[src/rtl/req_busy_ack_responder_pkg.sv]
// Shared types and limits for the req/busy/ack responder.
package req_ack_pkg;

  typedef enum logic [1:0] {
    IDLE  = 2'd0,
    SERVE = 2'd1,
    ACKED = 2'd2
  } resp_state_e;

  typedef logic [2:1] req_id_t;

  localparam int MAX_LATENCY = 15;

endpackage

[src/rtl/req_busy_ack_responder_svc_timer.sv]
// Service-latency down-counter: load a start value, decrement to zero, flag zero.
module svc_timer #(
  parameter int CNT_W = 4
) (
  input  logic             clk,
  input  logic             reset,
  input  logic             i_load,
  input  logic [CNT_W-1:0] i_load_val,
  input  logic             i_dec,
  output logic             o_zero
);

  logic [CNT_W-1:0] r_cnt;

  // Load has priority over decrement; the count parks at zero.
  always_ff @(posedge clk or posedge reset) begin
    if (reset) begin
      r_cnt <= '0;
    end else if (i_load) begin
      r_cnt <= i_load_val;
    end else if (i_dec && (r_cnt != '0)) begin
      r_cnt <= r_cnt - 1'b1;
    end
  end

  assign o_zero = (r_cnt == '0);

endmodule

[src/rtl/req_busy_ack_responder.sv]
// Target-side four-phase responder: accept req, raise busy, ack after
// LATENCY edges echoing the captured id, and close when req drops.
// Valid/ready contract: req is a level held by the requester until it sees
// ack; busy means the request was accepted; ack means service is done and
// stays high until req is sampled low. Dropping req before ack is an abort
// that pulses err for one cycle.
module req_busy_ack_responder
  import req_ack_pkg::*;
#(
  parameter int LATENCY = 3,
  parameter int CNT_W   = 4
) (
  input  logic        clk,
  input  logic        reset,
  input  logic        req,
  input  req_id_t     id,
  output logic        busy,
  output logic        ack,
  output req_id_t     ack_id,
  output logic        err,
  output logic [7:0]  done_cnt,
  output resp_state_e dbg_state
);

  if ((LATENCY < 1) || (LATENCY > MAX_LATENCY) || ((LATENCY - 1) >= (1 << CNT_W))) begin : g_bad_params
    $error("req_busy_ack_responder: LATENCY out of range for CNT_W");
  end

  localparam logic [CNT_W-1:0] LOAD_VAL = CNT_W'(LATENCY - 1);

  resp_state_e r_state;
  resp_state_e w_next_state;

  logic       r_busy;
  logic       r_ack;
  req_id_t    r_ack_id;
  logic       r_err;
  logic [7:0] r_done_cnt;
  req_id_t    r_cap_id;

  logic       w_load;
  logic       w_dec;
  logic       w_zero;
  logic       w_cap_en;
  logic       w_busy_d;
  logic       w_ack_d;
  req_id_t    w_ack_id_d;
  logic       w_err_d;
  logic       w_done_inc;

  svc_timer #(.CNT_W(CNT_W)) u_svc_timer (
    .clk        (clk),
    .reset      (reset),
    .i_load     (w_load),
    .i_load_val (LOAD_VAL),
    .i_dec      (w_dec),
    .o_zero     (w_zero)
  );

  // State register.
  always_ff @(posedge clk or posedge reset) begin
    if (reset) begin
      r_state <= IDLE;
    end else begin
      r_state <= w_next_state;
    end
  end

  // Next state and next output values; abort wins over service completion.
  always_comb begin
    w_next_state = r_state;
    w_load       = 1'b0;
    w_dec        = 1'b0;
    w_cap_en     = 1'b0;
    w_busy_d     = r_busy;
    w_ack_d      = r_ack;
    w_ack_id_d   = r_ack_id;
    w_err_d      = 1'b0;
    w_done_inc   = 1'b0;
    unique case (r_state)
      IDLE: begin
        if (req) begin
          w_next_state = SERVE;
          w_load       = 1'b1;
          w_cap_en     = 1'b1;
          w_busy_d     = 1'b1;
        end
      end
      SERVE: begin
        if (!req) begin
          w_next_state = IDLE;
          w_busy_d     = 1'b0;
          w_err_d      = 1'b1;
        end else if (w_zero) begin
          w_next_state = ACKED;
          w_ack_d      = 1'b1;
          w_ack_id_d   = r_cap_id;
        end else begin
          w_dec = 1'b1;
        end
      end
      ACKED: begin
        if (!req) begin
          w_next_state = IDLE;
          w_busy_d     = 1'b0;
          w_ack_d      = 1'b0;
          w_ack_id_d   = '0;
          w_done_inc   = 1'b1;
        end
      end
      default: begin
        w_next_state = IDLE;
        w_busy_d     = 1'b0;
        w_ack_d      = 1'b0;
        w_ack_id_d   = '0;
      end
    endcase
  end

  // Output registers, id capture and completed-handshake counter.
  always_ff @(posedge clk or posedge reset) begin
    if (reset) begin
      r_busy     <= 1'b0;
      r_ack      <= 1'b0;
      r_ack_id   <= '0;
      r_err      <= 1'b0;
      r_done_cnt <= 8'd0;
      r_cap_id   <= '0;
    end else begin
      r_busy   <= w_busy_d;
      r_ack    <= w_ack_d;
      r_ack_id <= w_ack_id_d;
      r_err    <= w_err_d;
      if (w_cap_en) begin
        r_cap_id <= id;
      end
      if (w_done_inc) begin
        r_done_cnt <= r_done_cnt + 8'd1;
      end
    end
  end

  assign busy      = r_busy;
  assign ack       = r_ack;
  assign ack_id    = r_ack_id;
  assign err       = r_err;
  assign done_cnt  = r_done_cnt;
  assign dbg_state = r_state;

endmodule

[config.mk]
export PLATFORM = ihp-sg13g2
export DESIGN_NAME = req_busy_ack_responder
export DESIGN_NICKNAME = d
export VERILOG_FILES = /design/src/rtl/req_busy_ack_responder_pkg.sv /design/src/rtl/req_busy_ack_responder_svc_timer.sv /design/src/rtl/req_busy_ack_responder.sv
export SDC_FILE = /design/constraint.sdc
export NUM_CORES = 1
export LEC_CHECK = 0
export ABC_AREA = 0
export BUFFER_PORTS_ARGS = -buffer_cell sg13g2_buf_2
export CORE_AREA = 20 20 83 86
export DETAILED_ROUTE_END_ITERATION = 12
export DIE_AREA = 0 0 103 106
export GPL_TIMING_DRIVEN = 0
export PLACE_DENSITY = 0.76
export SLEW_MARGIN = 20
export SYNTH_ARGS = -nofsm -noshare
export SYNTH_HDL_FRONTEND = slang
export SYNTH_SLANG_ARGS = --single-unit
[constraint.sdc]
create_clock -name clk -period 0.8 [get_ports clk]
set_input_delay 0.12 -clock clk [delete_from_list [all_inputs] [get_ports clk]]
set_output_delay 0.12 -clock clk [all_outputs]
set_load 0.1 [all_outputs]
Word level (Yosys, flattened, before mapping)
Cells that the tools add are included.

operators by class
  add/subtract/negate cells = 2
  reductions and logical operators = 9
  muxes and demuxes = 24
  bitwise logic cells = 1
  eq/ne operators = 8

operators by type and width
  operator             number
  $mux 1               12
  $mux 2               6
  $pmux 2 s3           2
  $add 8x1->8 const B  1
  $mux 4               2
  $ne 2x2->1 const B   4
  $logic_not 4->1      1
  $reduce_and 4->1     1
  $reduce_bool 4->1    1
  $sub 4x1->4 const B  1
  $ne 3x2->1 const B   1
  $pmux 1 s3           1
  $reduce_and 3->1     1
  $eq 2x1->1 const B   1
  $eq 2x2->1 const B   1
  $logic_not 2->1      1
  $ne 2x1->1 const B   1
  $pmux 1 s2           1
  $reduce_and 2->1     1
  $reduce_bool 2->1    1
  $reduce_or 2->1      1
  $logic_and 1x1->1    1
  $not 1->1            1

storage, ports and cells
  flip-flop bits (word level) = 21
  logic and storage cells = 52
  input port bits = 5
  output and inout bits = 15

Longest topological paths before layout
Gate-level depths: netlist of run 1.

  depth in word-level cells = 7
  gate-level depth with buffers = 4
  depth with buffers taken out = 3

Modules after synthesis
From an unflattened synthesis of run 1, not the netlist that was laid out.

second synthesis, totals
  cells, all modules = 100
  area, all modules = 1,808.8 um2

modules (own cells, without submodules)
  module                  instances  seq. area each (um2)  area an instance (um2)  cells each
  req_busy_ack_responder  1          832.8                 1,393.4                 73
  svc_timer               1          196.0                 415.5                   27

Worst setup path after synthesis of run 1
OpenSTA, ideal clock, no wires.

  path kind = register to register
  start = register r_state[1], in the netlist dbg_state[1]
  end = register r_done_cnt[7], in the netlist done_cnt[7]
  buffers on the path = 0
  library setup time = 0.136 ns
  cell stages (with the launch flop) = 4
  required time = 0.664 ns
  arrival = 1.040 ns
  path slack = -0.376 ns
  clock period less this slack = 1.176 ns
  path through = dfrbpq_1 -> nand2b_1 -> nor4_1 -> xor2_1

on the way
  cells in the longest elaborated chain, start to end = 2

RTL lines
  what                      RTL line                       source
  start: declaration        req_busy_ack_responder.sv:31   resp_state_e r_state;
  start signal: assignment  req_busy_ack_responder.sv:65   r_state <= w_next_state;
  $eq 2x2->1                req_busy_ack_responder.sv:80   unique case (r_state)
  $mux 1                    req_busy_ack_responder.sv:80
  end signal: assignment    req_busy_ack_responder.sv:138  r_done_cnt <= r_done_cnt + 8'd1;
  end: declaration          req_busy_ack_responder.sv:38   logic [7:0] r_done_cnt;

No other way between the ends.
A chain may end at the register's enable or synchronous reset.

Final worst setup path of run 1
  start = register r_state[1], in the netlist dbg_state[1]
  end = register r_cap_id[0]

on the way
  cells in the longest elaborated chain, start to end = 2

RTL lines
  what                    RTL line                       source
  $logic_not 2->1         req_busy_ack_responder.sv:80
  $mux 1                  req_busy_ack_responder.sv:80
  end signal: assignment  req_busy_ack_responder.sv:135  r_cap_id <= id;
  end: declaration        req_busy_ack_responder.sv:39   req_id_t r_cap_id;

No other way between the ends.

==> results of run 1 <==
==> what timing repair did <==
item	CTS	global route
setup buffers	10	14
hold buffers	0	0
pin swaps	5	9
endpoints found under the setup margin	20	27
gates resized for setup	18	13
==> layout by cell type (no fill, tap or decap), types with 2 or more instances in the layout <==
cell type	instances
nor2_2	3
or2_1	3
xor2_1	3
o21ai_1	8
buf_1	21
nor2b_1	5
dfrbpq_2	13
nor2_1	2
xnor2_1	5
buf_2	22
nand2b_1	3
and2_1	3
dfrbpq_1	8
mux2_1	2
a21oi_1	3
buf_8	5
a21o_1	2
nand4_1	5
nand3_1	7
nand2_1	3
inv_1	6
buf_4	7
nor4_2	4
==> metrics by stage <==
step / setup WS, ps / area, um^2
3_3_place_gp: -96.7 / 2040
6_report: -52.1 / 2460
4_1_cts: -74.8 / 2280
2_1_floorplan: -170 / 1870
3_5_place_dp: -278 / 2090
5_1_grt: -95.2 / 2460
==> registers in the layout, summed over array words and instances (netlist names) <==
register	flops
ack_id	2
err	1
u_svc_timer.r_cnt	4
done_cnt	8
busy	1
r_cap_id	2
ack	1
dbg_state	2
==> cells by family (layout without fill, tap and decap cells) <==
group / Yosys count / after routing / share of synthesized area
AOI/OAI and AO/OA: 14 / 14 / 0.0760
xor gates and xnor gates: 8 / 8 / 0.0649
buffers and inverters: 7 / 63 / 0.0335
DFF: 21 / 21 / 0.575
muxes: 2 / 2 / 0.0203
and+or+nand+nor: 43 / 43 / 0.230
==> metal layers <==
layer,part of all wire,up-vias,global-route usage,wire (um)
Metal5,0,-,0,0
Metal4,0.037,0,0,135
Metal3,0.39,30,0.0658,1420
Metal2,0.58,385,0.135,2110
Metal1,-,459,-,-
==> worst max path at each step <==
stage                              from                 endpoint  slack (ps)  cells after the start
6_report       dbg_state[1]$_DFFE_PP0P_  r_cap_id[0]$_DFFE_PP0P_         -50                      5
5_1_grt        dbg_state[1]$_DFFE_PP0P_  r_cap_id[0]$_DFFE_PP0P_        -100                      5
4_1_cts        dbg_state[1]$_DFFE_PP0P_  r_cap_id[0]$_DFFE_PP0P_         -70                      5
3_5_place_dp   dbg_state[1]$_DFFE_PP0P_  r_cap_id[0]$_DFFE_PP0P_        -280                      6
3_3_place_gp                      reset          ack$_DFFE_PP0P_        -100                      2
2_1_floorplan  dbg_state[1]$_DFFE_PP0P_  done_cnt[7]$_DFFE_PP0P_        -170                      3
==> layout make-up <==
cell class / instances / area, um^2
plain buffers: 2 / 38.1
clock buffers: 5 / 45.4
clock inverters: 3 / 16.3
fillers: 191 / 1310
inverters: 4 / 23.6
multi-input cells: 67 / 753
flip-flops and latches: 21 / 1050
repair buffers: 49 / 533
==> power groups by stage <==
stage          Sequential, mW  Clock, mW  Combinational (mW)
4_1_cts                  2.05      0.379                1.73
6_report                 2.06      0.366                1.97
5_1_grt                  2.08      0.421                2.06
3_3_place_gp             2.08          0                1.51
3_5_place_dp             2.09          0                1.57
2_1_floorplan            2.79          0               0.520
==> impl_results.md, run 1 <==
- GR Util All Layers: 0.0475
- Commonest cells post-synth: 21 x dfrbpq_1, 8 x o21ai_1, 7 x nand3_1, 6 x nor2b_1
- CTS max path bufs: 2
- Vias in the first global route: 800
- I/O Pins: 20
- Worst hold endpoint: r_cap_id[1]$_DFFE_PP0P_
- Final min period: between 800 and 900 ps
- HPWL after detailed placement: between 2 and 2.5 mm
- Worst Setup End Kind: flop
- Worst path required time: 890 ps
- P per Cell Area: ~1800 mW/mm^2
- Fin Setup TNS: -313 ps
- Fraction of layout cells with a size suffix above 1: 0.384
- Critical-path top delay cell: dfrbpq_2
- CTS root buf: buf_2
- Failing checks: negative setup slack
- Reg power frac: 0.468
- Cell taking the most area after synthesis: dfrbpq_1
- Top-count cell post-synth: dfrbpq_1
- CP top delay family: flip-flops
- Routed WL per cell: between 20 and 25 um
- Final nets: about 160
- Max-cap violations: 0
- ANT nets after route: 0
- Register bit total from synthesis: 21
- Fin Clk Skew: 13.1 ps
- Post-route setup slack: -52.1 ps
- Syn_nets: 100
- Hold Path Depth: 2
- Non-Filler Instances: between 150 and 200
- CP arrival: roughly 940 ps
- Mapped cell area: approximately 0.0018 mm^2
- Share of the synthesized area in the top cell type: 0.575
- CTS HTree Levels: 2
- Rel. slew slack: 0.906
- Synth-to-Final Area Change: 37.6%
- Die W: between 100 and 150 um
- Crit-path max cell delay: ~200 ps
- Hold_ws: 110 ps
- RSZ-0062 raised after global routing: true
- Avg Inst Size Synth: ~19 um^2
- Cells on worst reg2reg path: 5
- Clock share of power: 0.083
- Largest net degree at the start of global routing: 9
- Pins over their fanout limit: 0
- Clk slew on worst S/H paths: 60 ps
- Logic pwr share: 0.449
- Die Y: roughly 110 um
- Final period utilization: 1.07
- Switching power: approximately 1.7 mW
- Sw frac: 0.376
- FP Rows: 16
- First-pass GRT wire length: 5.36 mm
- CTS tree: built
- Hold Path Class: input port to flop
- Post-synth cell types: 24
- Post-synthesis sequential area ratio: 0.575
- Placer Congestion: between 0.4 and 0.5
- CTS Buf Count: 5
- Top_reg_cell synth: dfrbpq_1
- Initial DRT Pass Iterations: 4
- Crit-path cells: buf_8 > nand2b_2 > buf_8 > nor2_2 > mux2_1
- Slew @ Worst Pin: ~240 ps
- N_taps: 0
- Fin. max-slew vios: 0
- Reg2reg end: r_cap_id[0]$_DFFE_PP0P_
- Worst flop-to-flop path startpoint: dbg_state[1]$_DFFE_PP0P_
- Post-synthesis cell count: 95
- Top cell by count, worst path: buf_8
- P_leak: around 99 nW
- Core Region: 0.00377 mm^2
- CP Max Fanout: 5
- Vias post-DR: ~870
- Dpl cells: about 120
- Starting Density: 0.474
- Number of port buffers: 19
- Clk Latency, worst-skew pair: 210 ps
- R2R Setup Slk: -50 ps
- Global route total overflow: 0
- Setup-failing EPs final: 10
- Die footprint: 0.0109 mm^2
- CTS sink count: 21
- CP bufs+invs: 2
- Vias/cell: between 5 and 6
- Hold path startpoint: id[1]
- CP Launch Type: flop
- Worst VDD drop: 13800 uV
- Critical path type: flop to flop
- 1st-iter DRT viols: 77
- Fmax: approximately 1200 MHz
- Number of diodes: 0
- Final hold violations: 0
- Status: finished with violations
- Initial antenna violation count: 0
- Internal power: between 2 and 3 mW
- Yosys warns: 1
- Detailed-route DRC error count: 0
- Routed WL: 3.66 mm
- Synth area leaders: dfrbpq_1 58%, o21ai_1 4.1%, xnor2_1 4.1%
- Total power: approximately 4.4 mW
- Fin util: 0.652
(Power assumes the default switching activity.)
==> inputs of run 2 (changes only) <==
ABC_AREA = unset   (was 0)
PLACE_DENSITY = 0.77   (was 0.76)
SYNTH_HIERARCHICAL = 1   (was unset)
==> impl_results.md, run 2 <==
- Initial antenna violation count: 0 (unchanged)
- Most frequent cells in the layout: 31 x buf_1, 24 x buf_2, 13 x dfrbpq_2, 8 x inv_1, 8 x dfrbpq_1
- Failing checks: negative setup slack
- CTS max path bufs: 2 (unchanged)
- Worst VDD drop: 11700 uV (-15%)
- First-pass GRT wire length: 5.59 mm (+4.2%)
- Share of the synthesized area in the top cell type: 0.569 (-0.00632)
- CTS tree: built
- CP bufs+invs: 3 (+1)
- Initial DRT Pass Iterations: 4 (unchanged)
- Sequential Area: 0.00105 mm^2 (unchanged)
- ANT nets after route: 0 (unchanged)
- Dpl cells: 127 (+5.0%)
- Hold Path Depth: 2 (unchanged)
- Slew @ Worst Pin: 268 ps (+31.5 ps)
- Worst path required time: 890 ps (about the same)
- Most common cell after layout, fill and taps aside: buf_1
- RSZ-0062 raised after global routing: true
- N_taps: 0 (unchanged)
- Simple logic cell fraction of the synthesized area: 0.230 (-0.000525)
- Fin Setup TNS: -3450 ps (-3140 ps)
- Status: finished with violations
- WP depth: 8 (+3)
- Crit-path max cell delay: 210 ps (about the same)
- Logic pwr share: 0.479 (+0.030)
- Reg power frac: 0.443 (-0.025)
- Post-route setup slack: -245 ps (-192 ps)
- Compound-Gate Fraction of Synth Area: 0.0882 (+0.0122)
- Critical path type: flop to flop
- Setup-failing EPs final: 22 (+12)
- Max-cap violations: 0 (unchanged)
- CP top delay family: simple AND/OR/NAND/NOR gates
- Xor and xnor area share after synthesis: 0.0642 (-0.000713)
- Yosys warns: 4 (+3)
- CP Max Fanout: 4 (-1)
- Register bit total from synthesis: 21 (unchanged)
- Multi-input logic area: 826 um^2 (+9.6%)
- HPWL after detailed placement: 2.39 mm (-3.3%)
- Starting Density: 0.479 (+0.00529)
- Vias in the first global route: 877 (+9.6%)
- Finished Cell Area: 0.00271 mm^2 (+10%)
- Fmax: 957 MHz (-18%)
- Critical-path top delay cell: dfrbpq_2
- Number of port buffers: 19 (unchanged)
- P per Cell Area: 1690 mW/mm^2 (-5.6%)
- CTS HTree Levels: 2 (unchanged)
- Hold_ws: 101 ps (-8.76 ps)
- Final nets: 178 (+15%)
- Internal power: 2.94 mW (+7.3%)
- Vias post-DR: 1021 (+17%)
- CP arrival: 1140 ps (+200 ps)
- Synth area leaders: dfrbpq_1 57%, xnor2_1 4.8%, nand2_1 3.6%
- CTS sink count: 21 (unchanged)
- Fill count: 148 (-23%)
- Largest net degree at the start of global routing: 9 (unchanged)
- I/O Pins: 20 (unchanged)
- DP Area: 0.00209 mm^2 (+0.17%)
- Clk slew on worst S/H paths: 70 ps (about the same)
- CTS root buf: buf_2
- Routed WL: 4.24 mm (+16%)
- Mux cell area share after synthesis: 0.0201 (-0.000223)
- Top-count cell post-synth: dfrbpq_1
- Cells on worst reg2reg path: 8 (+3)
- Post-synthesis cell count: 100 (+5.3%)
- Commonest cells post-synth: 21 x dfrbpq_1, 9 x nand2_1, 7 x inv_1, 7 x nor2b_1, 7 x o21ai_1
- Top_reg_cell synth: dfrbpq_1
- Detailed-route DRC error count: 0 (unchanged)
- Post-synth cell types: 27 (+13%)
- Final period utilization: 1.31 (+0.241)
- Die W: 103 um (unchanged)
- Non-Filler Instances: 174 (+15%)
- Fraction of layout cells with a size suffix above 1: 0.425 (+0.0412)
- Crit-path cells: buf_8 > nand2b_1 > nor3_2 > buf_8 > nand2b_2 > buf_1 > nor3_2 > o21ai_1
- Die footprint: 0.0109 mm^2 (unchanged)
- Clock share of power: 0.079 (-0.004)
- Fin. max-slew vios: 0 (unchanged)
- Hold_buf cts: 0 (unchanged)
- Final min period: 1040 ps (+192 ps)
- Worst Setup End Kind: flop
- CTS Buf Count: 5 (unchanged)
- FP Rows: 16 (unchanged)
- Placer Congestion: 0.474 (-3.3%)
- Global route total overflow: 0 (unchanged)
- CP Launch Type: flop
- Final hold violations: 0 (unchanged)
- Hold Path Class: input port to flop
- Max FFs per register: 8 (unchanged)
- Number of diodes: 0 (unchanged)
- Routed WL per cell: 24.4 um (+0.66%)
- Pre-CTS setup slack: -328 ps (-49.9 ps)
- Clk Latency, worst-skew pair: 200 ps (about the same)
- P_leak: 93.5 nW (-5.1%)
- Pins over their fanout limit: 0 (unchanged)
- Largest family of logic cells by synthesized area: simple AND/OR/NAND/NOR gates
- Cell taking the most area after synthesis: dfrbpq_1
- Avg Inst Size Synth: 18.1 um^2 (-3.9%)
- Die Y: 106 um (unchanged)
- Rel. slew slack: 0.893 (-0.0126)
- GR Util All Layers: 0.0478 (+0.000289)
- Core Region: 0.00377 mm^2 (unchanged)
- Sw frac: 0.356 (-0.0204)
- Fin Clk Skew: 8.24 ps (-4.88 ps)
- Mapped cell area: 0.00181 mm^2 (+1.1%)
- Vias/cell: 5.87 (+1.4%)
- Synth-to-Final Area Change: 49.7%
- Switching power: 1.62 mW (-1.7%)
- Post-synthesis sequential area ratio: 0.569 (-0.00632)
- 1st-iter DRT viols: 67 (-13%)
-- run 2: stage by stage --
stage	util	total power, mW
floorplan	-	3.11
global placement	0.543	3.35
detailed placement	0.555	3.43
CTS	0.650	4.10
global route	0.718	4.73
finish	0.718	4.56
-- run 2: layout make-up --
type / count / area share
clock buffers: 5 / 0.0167
clock inverters: 3 / 0.00603
inverters: 7 / 0.0167
multi-input cells: 70 / 0.305
flip-flops and latches: 21 / 0.388
tie cells: 4 / 0.0107
repair buffers: 64 / 0.257
-- run 2: final timing paths --
check	from	endpoint	slack [ps]
worst max-delay path	dbg_state[1]$_DFFE_PP0P_	u_svc_timer/r_cnt[3]$_DFFE_PP0P_	-240
worst min-delay path	req	err$_DFF_PP0_	100
worst max register to register	dbg_state[1]$_DFFE_PP0P_	u_svc_timer/r_cnt[3]$_DFFE_PP0P_	-240
worst min register to register	done_cnt[6]$_DFFE_PP0P_	done_cnt[6]$_DFFE_PP0P_	290
max in group asynchronous	reset	r_cap_id[1]$_DFFE_PP0P_	290
min in group asynchronous	reset	u_svc_timer/r_cnt[2]$_DFFE_PP0P_	200
-- run 2: power groups by stage --
| stage | Clock [mW] | Sequential, mW | Combinational, mW |
|---|---|---|---|
| floorplan | 0 | 2.61 | 0.507 |
| global route | 0.402 | 2.04 | 2.29 |
| global placement | 0 | 2.05 | 1.30 |
| detailed placement | 0 | 2.03 | 1.40 |
| CTS | 0.365 | 2.02 | 1.71 |
| finish | 0.360 | 2.02 | 2.18 |
-- run 2: worst reg2reg max path, delay by kind of cell (launching register included) --
kind | cells | stage delay [ps]
AO/OA/AOI/OAI | 1 | 70
AND/OR/NAND/NOR | 4 | 380
flip-flops | 1 | 210
buffers and inverters | 3 | 280
-- run 2: metal layers --
metal	wire (um)	up-vias	part of all wire	global-route usage
Metal3	1540	46	0.36	0.0691
Metal1	-	496	-	-
Metal5	0	-	0	0
Metal4	238	0	0.056	0
Metal2	2460	479	0.58	0.131
-- run 2: what timing repair did --
| item | 4_1_cts | 5_1_grt |
|---|---|---|
| pin swaps | 13 | 15 |
| gates resized for setup | 25 | 28 |
| setup buffers | 26 | 18 |
| setup endpoints to repair | 21 | 27 |
-- run 2: logic make-up (layout without fill, tap and decap cells) --
group | count (synthesis) | count (layout)
DFF | 21 | 21
AOI/OAI and AO/OA | 16 | 16
other | 2 | 4
buffers and inverters | 7 | 79
and+or+nand+nor | 44 | 44
xor gates and xnor gates | 8 | 8
muxes | 2 | 2
==> inputs of run 3 (changes only) <==
GPL_TIMING_DRIVEN = unset   (was 0)
==> impl_results.md, run 3 (same netlist as run 2, synthesis figures left out) <==
- Status: finished with violations
- Failing checks: negative setup slack
- Slew @ Worst Pin: 219 ps (-49.3 ps)
- Worst path required time: 890 ps (about the same)
- Most frequent cells in the layout: 29 x buf_1, 24 x buf_2, 11 x dfrbpq_2, 10 x dfrbpq_1, 9 x nand2_1
- Placer Congestion: 0.471 (-0.61%)
- Fin Clk Skew: 8.87 ps (+0.632 ps)
- Initial DRT Pass Iterations: 4 (unchanged)
- CTS max path bufs: 2 (unchanged)
- Die W: 103 um (unchanged)
- 1st-iter DRT viols: 47 (-30%)
- CTS HTree Levels: 2 (unchanged)
- Clk slew on worst S/H paths: 70 ps (about the same)
- Fill count: 188 (+27%)
- Final nets: 171 (-3.9%)
- Final min period: 913 ps (-131 ps)
- HPWL after detailed placement: 2.73 mm (+14%)
- CP Max Fanout: 4 (unchanged)
- CTS sink count: 21 (unchanged)
- Number of port buffers: 19 (unchanged)
- Final period utilization: 1.14 (-0.164)
- Hold_buf cts: 0 (unchanged)
- Routed WL: 3.55 mm (-16%)
- Fin. max-slew vios: 0 (unchanged)
- Starting Density: 0.479 (unchanged)
- CP bufs+invs: 2 (-1)
- CP Launch Type: flop
- Cells on worst reg2reg path: 7 (-1)
- Die footprint: 0.0109 mm^2 (unchanged)
- CP top delay family: simple AND/OR/NAND/NOR gates
- Vias post-DR: 879 (-14%)
- Vias in the first global route: 912 (+4.0%)
- ANT nets after route: 0 (unchanged)
- Vias/cell: 5.26 (-10%)
- CP arrival: 1000 ps (-140 ps)
- Max-cap violations: 0 (unchanged)
- Initial antenna violation count: 0 (unchanged)
- Crit-path cells: or4_1 > inv_2 > nor3_2 > nand2b_2 > buf_1 > nor3_2 > o21ai_1
- Most common cell after layout, fill and taps aside: buf_1
- CTS Buf Count: 5 (unchanged)
- Sequential Area: 0.00105 mm^2 (-0.34%)
- WP depth: 7 (-1)
- Critical path type: flop to flop
- Routed WL per cell: 21.3 um (-13%)
- Hold Path Class: input port to flop
- CTS tree: built
- Final hold violations: 0 (unchanged)
- Fin Setup TNS: -911 ps (+2540 ps)
- Total power: 4.22 mW (-7.5%)
- First-pass GRT wire length: 5.57 mm (-0.39%)
- Worst Setup End Kind: flop
- Die Y: 106 um (unchanged)
- Synth-to-Final Area Change: 41.3%
- Number of diodes: 0 (unchanged)
- RSZ-0062 raised after global routing: true
- GR Util All Layers: 0.0479 (+0.0000963)
- Post-route setup slack: -113 ps (+131 ps)
- FP Rows: 16 (unchanged)
- Core Region: 0.00377 mm^2 (unchanged)
- Top cell by count, worst path: nor3_2
- Rel. slew slack: 0.913 (+0.0197)
- Pins over their fanout limit: 0 (unchanged)
- Fmax: 1100 MHz (+14%)
- P_leak: 92.8 nW (-0.78%)
- Pre-CTS setup slack: -171 ps (+156 ps)
- Setup-failing EPs final: 18 (-18%)
- Global route total overflow: 0 (unchanged)
- CTS root buf: buf_2
- Largest net degree at the start of global routing: 9 (unchanged)
- Hold Path Depth: 2 (unchanged)
- Crit-path max cell delay: 210 ps (about the same)
- P per Cell Area: 1650 mW/mm^2 (-1.9%)
- Clk Latency, worst-skew pair: 200 ps (about the same)
- N_taps: 0 (unchanged)
- Multi-input logic area: 804 um^2 (-2.6%)
- Critical-path top delay cell: dfrbpq_2
- I/O Pins: 20 (unchanged)
- Max FFs per register: 8 (unchanged)
- Worst VDD drop: 7850 uV (-33%)
- Fraction of layout cells with a size suffix above 1: 0.371 (-0.0540)
- R2R Setup Slk: -110 ps (+130 ps)
- Detailed-route DRC error count: 0 (unchanged)
-- run 3: changes by cell type in the layout (fill, tap and decap cells not counted), sizes merged --
cell	delta
buf	-7
-- run 3: cell type report --
cell class | instances | area share
Clock buffer | 5 | 0.0177
Sequential cell | 21 | 0.410
Multi-Input combinational cell | 70 | 0.314
Inverter | 7 | 0.0163
Timing Repair Buffer | 57 | 0.224
Tie cell | 4 | 0.0114
Clock inverter | 3 | 0.00639
-- run 3: repair_timing --
action / CTS / global route
resized for setup: 9 / 15
setup buffers: 6 / 2
pin swaps: 13 / 2
endpoints found under the setup margin: 21 / 25
-- run 3: per-stage QoR --
stage	instances	area [um^2]	utilization	hold WS, ps
after floorplan	102	1880	-	176
after CTS	165	2460	0.651	69.6
final	167	2560	0.677	78.6
after global routing	167	2560	0.677	67.9
after global placement	151	2290	0.607	267
after detailed placement	151	2290	0.607	274
-- run 3: report_power, final --
| group | internal [mW] | total [mW] | switching (mW) |
|---|---|---|---|
| clock | 0.136 | 0.362 | 0.226 |
| combinational | 0.748 | 1.88 | 1.13 |
| sequential | 1.86 | 1.98 | 0.123 |
-- run 3: final timing paths --
kind	from	endpoint
max in group asynchronous	reset	done_cnt[4]$_DFFE_PP0P_
setup reg to reg	u_svc_timer/r_cnt[3]$_DFFE_PP0P_	u_svc_timer/r_cnt[3]$_DFFE_PP0P_
hold reg to reg	done_cnt[7]$_DFFE_PP0P_	done_cnt[7]$_DFFE_PP0P_
hold / removal	req	err$_DFF_PP0_
setup / recovery	u_svc_timer/r_cnt[3]$_DFFE_PP0P_	u_svc_timer/r_cnt[3]$_DFFE_PP0P_
min in group asynchronous	reset	u_svc_timer/r_cnt[2]$_DFFE_PP0P_
-- run 3: routing by layer --
metal   routed length [um]  share of wire  vias up  global-route usage
Metal1                   -              -      485                   -
Metal3                1300           0.36       10              0.0625
Metal5                   0              0        -                   0
Metal4                  69          0.019        0             0.00230
Metal2                2180           0.62      384               0.139
